**src/rtl/lsu_pkg.sv**
```systemverilog
// Shared definitions for the load/store unit and the downstream load filter:
// func3 codes, FSM states and the access-size helper.
package lsu_pkg;

    localparam int STRB_W = 8;

    localparam logic [2:0] F3_B       = 3'b000;
    localparam logic [2:0] F3_H       = 3'b001;
    localparam logic [2:0] F3_W       = 3'b010;
    localparam logic [2:0] F3_D       = 3'b011;
    localparam logic [2:0] F3_BU      = 3'b100;
    localparam logic [2:0] F3_HU      = 3'b101;
    localparam logic [2:0] F3_WU      = 3'b110;
    localparam logic [2:0] F3_ILLEGAL = 3'b111;

    typedef enum logic [1:0] {
        IDLE  = 2'd0,
        BEAT0 = 2'd1,
        BEAT1 = 2'd2,
        RESP  = 2'd3
    } lsu_state_e;

    function automatic logic [3:0] lsuSize(input logic [1:0] sizeCode);
        return 4'd1 << sizeCode;
    endfunction

endpackage

```
**src/rtl/lsu_align.sv**
```systemverilog
// Byte-lane alignment for one memory beat: shifts store data/strobes into
// their lanes and extracts the right-aligned slice of a load beat.
module lsu_align
    import lsu_pkg::*;
#(
    parameter int XLEN = 64
) (
    input  logic [2:0]        off_i,
    input  logic [3:0]        size_i,
    input  logic              beat_i,
    input  logic [XLEN-1:0]   wdata_i,
    input  logic [XLEN-1:0]   rdata_i,
    output logic [XLEN-1:0]   wdata_o,
    output logic [STRB_W-1:0] wstrb_o,
    output logic [XLEN-1:0]   ldata_o
);

    logic [5:0]  shiftLo;
    logic [6:0]  shiftHi;
    logic [7:0]  sizeMask;
    logic [15:0] strbFull;

    // The upper half of strbFull holds the lanes that spill into the next word.
    always_comb begin
        shiftLo  = {off_i, 3'b000};
        shiftHi  = 7'd64 - {1'b0, off_i, 3'b000};
        sizeMask = 8'((9'd1 << size_i) - 9'd1);
        strbFull = {8'b0, sizeMask} << off_i;
        if (beat_i) begin
            wdata_o = wdata_i >> shiftHi;
            wstrb_o = strbFull[15:8];
            ldata_o = rdata_i << shiftHi;
        end else begin
            wdata_o = wdata_i << shiftLo;
            wstrb_o = strbFull[7:0];
            ldata_o = rdata_i >> shiftLo;
        end
    end

endmodule

```
**src/rtl/load_store_unit.sv**
```systemverilog
// RV64I memory-access stage: one request at a time, up to two aligned beats.
// Define LSU_MISALIGN_SPLIT_EN to perform misaligned accesses instead of faulting.
module load_store_unit
    import lsu_pkg::*;
#(
    parameter int XLEN = 64
) (
    input  logic              clk,
    input  logic              rst_n,
    input  logic              req_valid,
    output logic              req_ready,
    input  logic              req_we,
    input  logic [2:0]        req_func3,
    input  logic [XLEN-1:0]   req_addr,
    input  logic [XLEN-1:0]   req_wdata,
    output logic              mem_req,
    output logic              mem_we,
    output logic [XLEN-1:0]   mem_addr,
    output logic [STRB_W-1:0] mem_wstrb,
    output logic [XLEN-1:0]   mem_wdata,
    input  logic              mem_ready,
    input  logic [XLEN-1:0]   mem_rdata,
    output logic              rsp_valid,
    output logic [2:0]        rsp_func3,
    output logic [XLEN-1:0]   rsp_ldata,
    output logic              rsp_err
);

    lsu_state_e        state_q, state_d;
    logic              we_q, we_d;
    logic [2:0]        func3_q, func3_d;
    logic [XLEN-1:0]   addr_q, addr_d;
    logic [XLEN-1:0]   wdata_q, wdata_d;
    logic [XLEN-1:0]   ldata_q, ldata_d;
    logic              rspValid_q, rspValid_d;
    logic              rspErr_q, rspErr_d;
    logic [2:0]        rspFunc3_q, rspFunc3_d;
    logic [XLEN-1:0]   rspLdata_q, rspLdata_d;

    logic [3:0]        size;
    logic              crossing;
    logic              reqErr;
    logic [XLEN-1:0]   loadMask;
    logic [XLEN-1:0]   alignWdata;
    logic [STRB_W-1:0] alignStrb;
    logic [XLEN-1:0]   alignLdata;
    logic              finish;
    logic [XLEN-1:0]   loadResult;

    lsu_align #(.XLEN(XLEN)) u_align (
        .off_i   (addr_q[2:0]),
        .size_i  (size),
        .beat_i  (state_q == BEAT1),
        .wdata_i (wdata_q),
        .rdata_i (mem_rdata),
        .wdata_o (alignWdata),
        .wstrb_o (alignStrb),
        .ldata_o (alignLdata)
    );

    always_comb begin
        size     = lsuSize(func3_q[1:0]);
        crossing = ({1'b0, addr_q[2:0]} + size) > 4'd8;
        loadMask = '0;
        for (int i = 0; i < 8; i++) begin
            loadMask[8*i +: 8] = (4'(i) < size) ? 8'hFF : 8'h00;
        end
    end

`ifdef LSU_MISALIGN_SPLIT_EN
    assign reqErr = (req_func3 == F3_ILLEGAL) || (req_we && req_func3[2]);
`else
    logic [3:0] reqSize;
    assign reqSize = lsuSize(req_func3[1:0]);
    assign reqErr  = (req_func3 == F3_ILLEGAL) || (req_we && req_func3[2])
                   || ((req_addr[2:0] & 3'(reqSize - 4'd1)) != 3'b000);
`endif

    always_ff @(posedge clk) begin
        if (!rst_n) begin
            state_q    <= IDLE;
            we_q       <= 1'b0;
            func3_q    <= '0;
            addr_q     <= '0;
            wdata_q    <= '0;
            ldata_q    <= '0;
            rspValid_q <= 1'b0;
            rspErr_q   <= 1'b0;
            rspFunc3_q <= '0;
            rspLdata_q <= '0;
        end else begin
            state_q    <= state_d;
            we_q       <= we_d;
            func3_q    <= func3_d;
            addr_q     <= addr_d;
            wdata_q    <= wdata_d;
            ldata_q    <= ldata_d;
            rspValid_q <= rspValid_d;
            rspErr_q   <= rspErr_d;
            rspFunc3_q <= rspFunc3_d;
            rspLdata_q <= rspLdata_d;
        end
    end

    always_comb begin
        state_d    = state_q;
        we_d       = we_q;
        func3_d    = func3_q;
        addr_d     = addr_q;
        wdata_d    = wdata_q;
        ldata_d    = ldata_q;
        rspValid_d = 1'b0;
        rspErr_d   = rspErr_q;
        rspFunc3_d = rspFunc3_q;
        rspLdata_d = rspLdata_q;
        finish     = 1'b0;
        loadResult = '0;
        case (state_q)
            IDLE: begin
                if (req_valid) begin
                    we_d    = req_we;
                    func3_d = req_func3;
                    addr_d  = req_addr;
                    wdata_d = req_wdata;
                    ldata_d = '0;
                    if (reqErr) begin
                        state_d    = RESP;
                        rspValid_d = 1'b1;
                        rspErr_d   = 1'b1;
                        rspFunc3_d = req_func3;
                        rspLdata_d = '0;
                    end else begin
                        state_d = BEAT0;
                    end
                end
            end
            BEAT0: begin
                if (mem_ready) begin
                    if (crossing) begin
                        state_d = BEAT1;
                        ldata_d = alignLdata;
                    end else begin
                        finish     = 1'b1;
                        loadResult = alignLdata;
                    end
                end
            end
            BEAT1: begin
                if (mem_ready) begin
                    finish     = 1'b1;
                    loadResult = ldata_q | alignLdata;
                end
            end
            RESP:    state_d = IDLE;
            default: state_d = IDLE;
        endcase
        // Successful completion of the final beat registers the response.
        if (finish) begin
            state_d    = RESP;
            rspValid_d = 1'b1;
            rspErr_d   = 1'b0;
            rspFunc3_d = func3_q;
            rspLdata_d = we_q ? '0 : (loadResult & loadMask);
        end
    end

    always_comb begin
        req_ready = (state_q == IDLE) && rst_n;
        mem_req   = (state_q == BEAT0) || (state_q == BEAT1);
        mem_we    = mem_req && we_q;
        mem_addr  = '0;
        mem_wstrb = '0;
        mem_wdata = '0;
        if (mem_req) begin
            mem_addr = {addr_q[XLEN-1:3], 3'b000} + ((state_q == BEAT1) ? XLEN'(8) : XLEN'(0));
        end
        if (mem_we) begin
            mem_wstrb = alignStrb;
            mem_wdata = alignWdata;
        end
        rsp_valid = rspValid_q;
        rsp_err   = rspErr_q;
        rsp_func3 = rspFunc3_q;
        rsp_ldata = rspLdata_q;
    end

endmodule
```
**config.mk**
```make
export PLATFORM = asap7
export DESIGN_NAME = load_store_unit
export DESIGN_NICKNAME = d
export VERILOG_FILES = /design/src/rtl/lsu_pkg.sv /design/src/rtl/lsu_align.sv /design/src/rtl/load_store_unit.sv
export SDC_FILE = /design/constraint.sdc
export NUM_CORES = 1
export LEC_CHECK = 0
export ABC_AREA = 1
export BUFFER_PORTS_ARGS = -buffer_cell BUFx2_ASAP7_75t_R
export CELL_PAD_IN_SITES_DETAIL_PLACEMENT = 1
export CELL_PAD_IN_SITES_GLOBAL_PLACEMENT = 1
export CORE_ASPECT_RATIO = 0.5
export CORE_MARGIN = 1
export CORE_UTILIZATION = 25
export CORNER = WC
export CTS_CLUSTER_SIZE = 40
export DETAILED_ROUTE_END_ITERATION = 7
export GPL_TIMING_DRIVEN = 0
export PLACE_DENSITY_LB_ADDON = 0.1
export SLEW_MARGIN = 20
export SYNTH_ARGS = -nofsm -noshare
export SYNTH_HDL_FRONTEND = slang
export SYNTH_HIERARCHICAL = 1
export SYNTH_MINIMUM_KEEP_SIZE = 0
export SYNTH_SLANG_ARGS = --single-unit
```
**constraint.sdc**
```tcl
# times in ps, capacitances in fF
create_clock -name clk -period 1060 [get_ports clk]
set_input_delay 53 -clock clk [delete_from_list [all_inputs] [get_ports clk]]
set_output_delay 53 -clock clk [all_outputs]
set_load 1 [all_outputs]
```
# Word-level counts from Yosys, hierarchy flattened
# Index checks and enable logic that the tools add are counted.
[word_totals]
register_bits = 267
elab_cells = 111
[op_classes]
addsub = 5
n_lt_le_gt_ge = 9
eq_ne = 10
shift = 8
muxes = 46
bitwise_logic = 4
reduce_logical = 19
[op_table]
columns = ["cell", "n"]
rows = [
  ["$mux W64", 15],
  ["$pmux W64 S2", 2],
  ["$mux W8", 10],
  ["$add A64 B4 Y64", 1],
  ["$and A64 B64 Y64", 1],
  ["$or A64 B64 Y64", 1],
  ["$shl A64 B6 Y64", 1],
  ["$shl A64 B7 Y64", 1],
  ["$shr A64 B6 Y64", 1],
  ["$shr A64 B7 Y64", 1],
  ["$lt A3 B4 Y1 const A", 4],
  ["$shl A8 B3 Y16", 1],
  ["$mux W3", 4],
  ["$mux W2", 5],
  ["$ne A3 B3 Y1 const B", 3],
  ["$lt A1 B4 Y1 const A", 2],
  ["$lt A2 B4 Y1 const A", 2],
  ["$reduce_and A4 Y1", 2],
  ["$reduce_bool A2 Y1", 4],
  ["$shl A1 B4 Y8 const A", 1],
  ["$sub A8 B1 Y8 const B", 1],
  ["$mux W1", 7],
  ["$sub A7 B6 Y7 const A", 1],
  ["$ne A2 B2 Y1 const B", 3],
  ["21 further kinds", 27],
]

# Logic depth before layout (Yosys ltp)
[depth]
ltp_word = 9
ltp_mapped = 18
mapped_depth_nobuf = 13

# Modules after synthesis
# The synthesis kept the hierarchy.
[by_module_without_submodules]
columns = ["mod", "n_inst", "cells_each", "area_per_inst_um2"]
rows = [
  ["load_store_unit", 1, 2101, 241.182],
  ["lsu_align", 1, 1507, 146.544],
]

# Worst setup path after synthesis
# Ideal clock, no wire load.
[synth_timing]
kind = "register -> register"
start = "register state_q[0]"
end = "register rspLdata_q[27] (netlist: rsp_ldata[27])"
arrival_ps = 617.9
required_time_ps = 1030.1
setup_slack_ps = 412.3
path_stages_with_launch = 19
period_less_slack_ps = 647.7
cell_sequence = "DFFHQNx1 BUFx4f INVx3 NOR2x1 BUFx3 BUFx2 BUFx6f AND2x4 INVx2 NOR2x2 INVx4 BUFx2 AO21x1 NAND2x1 INVx1 OA21x2 NOR2x1 NAND2x1 AOI21x1"
[synth_between]
elab_chain_len = 8
[synth_lines]
columns = ["item", "line_no", "rtl"]
rows = [
  ["start, declared", "load_store_unit.sv:29", "lsu_state_e state_q, state_d;"],
  ["start signal, assigned", "load_store_unit.sv:92", "state_q <= state_d;"],
  ["$eq A2 B2 Y1 *", "load_store_unit.sv:53", ".beat_i (state_q == BEAT1),"],
  ["$mux W64 *", "lsu_align.sv:29", "if (beat_i) begin"],
  ["named net alignLdata[27]", "load_store_unit.sv:46", "logic [XLEN-1:0] alignLdata;"],
  ["$or A64 B64 Y64 / $mux W64 (equally long branches)", "load_store_unit.sv:151, load_store_unit.sv:139", ""],
  ["$mux W64 (on tied branches)", "load_store_unit.sv:149, load_store_unit.sv:138", ""],
  ["$pmux W64 S2 *", "load_store_unit.sv:118", "case (state_q)"],
  ["$and A64 B64 Y64 *", "load_store_unit.sv:163", "rspLdata_d = we_q ? '0 : (loadResult & loadMask);"],
  ["$mux W64 *", "load_store_unit.sv:163", ""],
  ["$mux W64 *", "load_store_unit.sv:158", "if (finish) begin"],
  ["end signal, assigned", "load_store_unit.sv:101", "rspLdata_q <= rspLdata_d;"],
  ["end, declared", "load_store_unit.sv:38", "logic [XLEN-1:0] rspLdata_q, rspLdata_d;"],
]
# Mark *: on every way through the listed nets, which the timed path passes. The rest lies on a longest branch.
# A chain may end at the register's enable or synchronous reset.

# Worst setup path after layout
[layout_timing]
start = "register state_q[0]"
end = "output port mem_wstrb[5]"
[layout_rtl]
columns = ["item", "line_no", "rtl"]
rows = [
  ["$eq A2 B2 Y1", "load_store_unit.sv:53", ""],
  ["$mux W8", "lsu_align.sv:29", ""],
  ["named net alignStrb[5]", "load_store_unit.sv:45", "logic [STRB_W-1:0] alignStrb;"],
  ["$mux W8", "load_store_unit.sv:177", "if (mem_we) begin"],
  ["end, declared", "load_store_unit.sv:19", "output logic [STRB_W-1:0] mem_wstrb,"],
]
# The timed path passes the listed nets, and every way through them passes these cells.

==> metrics.yaml <==
status: "completed"
ir_worst_vdd_mv: 1.340
gp_congestion: 0.6382
syn_to_final_growth_pct: 12.75
seqPwrFrac_pct: 21.3
clock_skew_ps: 9.369
syn_area_um2: 387.7
initial_core_util_pct: 25.31
rows: 102
setup_viol: 0
internal-power_uw: 815.9
clockRootBuffer: "BUFx16f"
power_frac_clock_pct: 15.8
cp-start-kind: "register"
power.density_nw_per_um2: 3651
htree_levels: 1
p_leak_nw: 5514
p_comb_share_pct: 62.9
cts_setup_buffers: 0
gr-total-overflow: 0
drt-initial-drc-count: 398
cts_tree: "done"
antennaDiodeCount: 0
synth.distinct_cells: 39
die_w_um: 57.69
fin_util_pct: 28.54
finalNonFillerCells: 4363
final_cell_mix: "BUFx2 (737), INVx1 (406), NAND2x1 (380), OAI21x1 (365), NOR2x1 (332)"
regArea_um2: 77.86
dp.cells: 4322
drive_gt1_share_pct: 35.09
power_switching_uw: 774.9
synth_cells: 3608
routed_wl_um: 18130
fin_setup_tns_ps: 0
ys_seq_elements: 267
port_buffers: 404
synth-async-reset-ratio_pct: 0
coreArea_um2: 1532
nets: 4246
track_usage_pct: 12.21
cts_resized: 0
drv_cap: 0
hpwlAfterDp_um: 14350
clockBufferDepth: 3
endpoint_kind: "primary output"
wl_per_cell_um: 4.156
crit_required_ps: 1007
vias: 35940
cts_buffers: 18
criticalPathCategory: "reg2out"
hold_class: "in2reg"
fillers: 8939
hold_viol_final: 0
worstReg2RegStart: "state_q[0]$_SDFFE_PN0P_"
synth_ff_type: "DFFHQNx1"
min-delay-start: "req_func3[1]"
first_pass_iters: 4
placed_cell_area_um2: 426.2
grt_pass1_vias: 32350
final_area_um2: 437.2
worst_pin_slew_ps: 206.4
rsz0062_at_grt: "false"
yosysSeqAreaShare_pct: 20.08
die_height_um: 29.85
clkLatencyLatePin_ps: 113
dieArea_um2: 1722
min_period_ps: 967.6
syn_area_per_cell_um2: 0.1075
mostFrequentLayoutCell: "BUFx2"
max_clock_freq_mhz: 1034
finalMaxSlewViolations: 0
max_slew_margin_pct: 35.50
drc: 0
switching_share_pct: 48.55
ant_nets: 0
grt_pass1_wl_um: 24050
cts_sinks: 267
ioPinCount: 408
multiInputGateArea_um2: 259.6
startpoint: "state_q[0]$_SDFFE_PN0P_"
cp.arrival_ps: 915
vias_per_cell: 8.238
grt_max_degree: 23
path_clk_slew_ps: 23
crit_path_max_fanout: 10
timing.final.crit_share_pct: 91.28
ys.warnings.count: 33
==> area by class of cell <==
class,instances,share of cell area (%)
Clock buffer,24,2.058
Buffer,395,7.287
Timing Repair Buffer,415,6.920
Tie cell,3,0.03002
Inverter,416,4.212
Multi-Input combinational cell,2529,59.37
Tap cell,308,2.054
Sequential cell,267,17.81
Clock inverter,6,0.2568
==> cells by family (layout without fill, tap and decap cells) <==
family,count (synthesis),after routing,synth area share (%)
adder cells (fa/ha/maj),1,1,0.05265
other,1,3,0.01128
flip-flops,267,267,20.08
XOR/XNOR,6,6,0.2482
AND/OR/NAND/NOR,1518,1518,37.59
buffers and inverters,811,1256,12.97
AO/OA/AOI/OAI,1004,1004,29.05
==> worst paths after layout <==
| kind | endpoint | slack [ps] | depth (start not counted) |
|---|---|---|---|
| min reg2reg | ldata_q[25]$_SDFFE_PN0P_ | 97 | 2 |
| min | rsp_func3[1]$_SDFFE_PN0P_ | 20 | 5 |
| max | mem_wstrb[5] | 92 | 14 |
| max reg2reg | rsp_ldata[21]$_SDFFE_PN0P_ | 157 | 17 |
==> worst max-delay path, cell delays in order, from the launching register on <==
cell,delay [ps]
DFFHQNx1,78
BUFx4f,43
INVx3,37
NOR2x1,36
BUFx3,56
BUFx2,68
BUFx6f,51
INVx1,86
AND3x1,126
INVx1,72
NOR2x1,32
AOI21x1,19
NAND2x1,18
AND2x2,33
BUFx2,30
==> cells in the mapped netlist (45+ instances only) <==
library cell / number / share of area, %
NOR2x1: 332 / 7.5
OA21x2: 80 / 2.1
BUFx3: 45 / 1.0
AND2x2: 294 / 6.6
INVx1: 406 / 4.6
NAND3x1: 92 / 3.8
AOI21x1: 195 / 5.9
DFFHQNx1: 267 / 20
AO21x1: 181 / 4.1
NAND2x1: 380 / 8.6
OA211x2: 122 / 3.7
AND3x1: 186 / 4.2
BUFx2: 321 / 6.0
OR4x1: 121 / 3.2
OAI21x1: 365 / 11
==> power groups by stage <==
stage          sequential [mW]  clock [mW]  combinational (mW)
4_1_cts                  0.340       0.257               0.996
6_report                 0.340       0.253                1.00
3_5_place_dp             0.348           0               0.993
3_3_place_gp             0.348           0               0.990
5_1_grt                  0.342       0.266                1.04
2_1_floorplan            0.344           0               0.748
==> metal layers <==
layer	wire length (um)	track usage, %	vias up
M7	8	0	-
M6	3	0	2
M5	624	2.377	6
M4	1435	3.290	501
M3	8560	25.03	2231
M2	7500	28.41	20530
M1	-	-	12670
==> sequential cells by signal (all words and copies together) (netlist names), 2 cells and up <==
signal,count
addr_q,64
func3_q,3
ldata_q,64
rsp_func3,3
rsp_ldata,64
state_q,2
wdata_q,64
==> through the flow <==
stage,power [mW],worst slack [ps],hold slack (ps)
final,1.596,92.45,19.66
after global routing,1.646,66.62,13.86
after CTS,1.593,92.58,7.734
after detailed placement,1.341,172.7,96.22
after global placement,1.337,174.0,96.23
after floorplan,1.092,412.3,77.14
==> repair_timing <==
action                                 in CTS  in global routing
setup endpoints to repair                   0                  0
hold buffers                               11                  0
endpoints found under the hold margin      11                  0
Power figures use the tool's default switching activity.
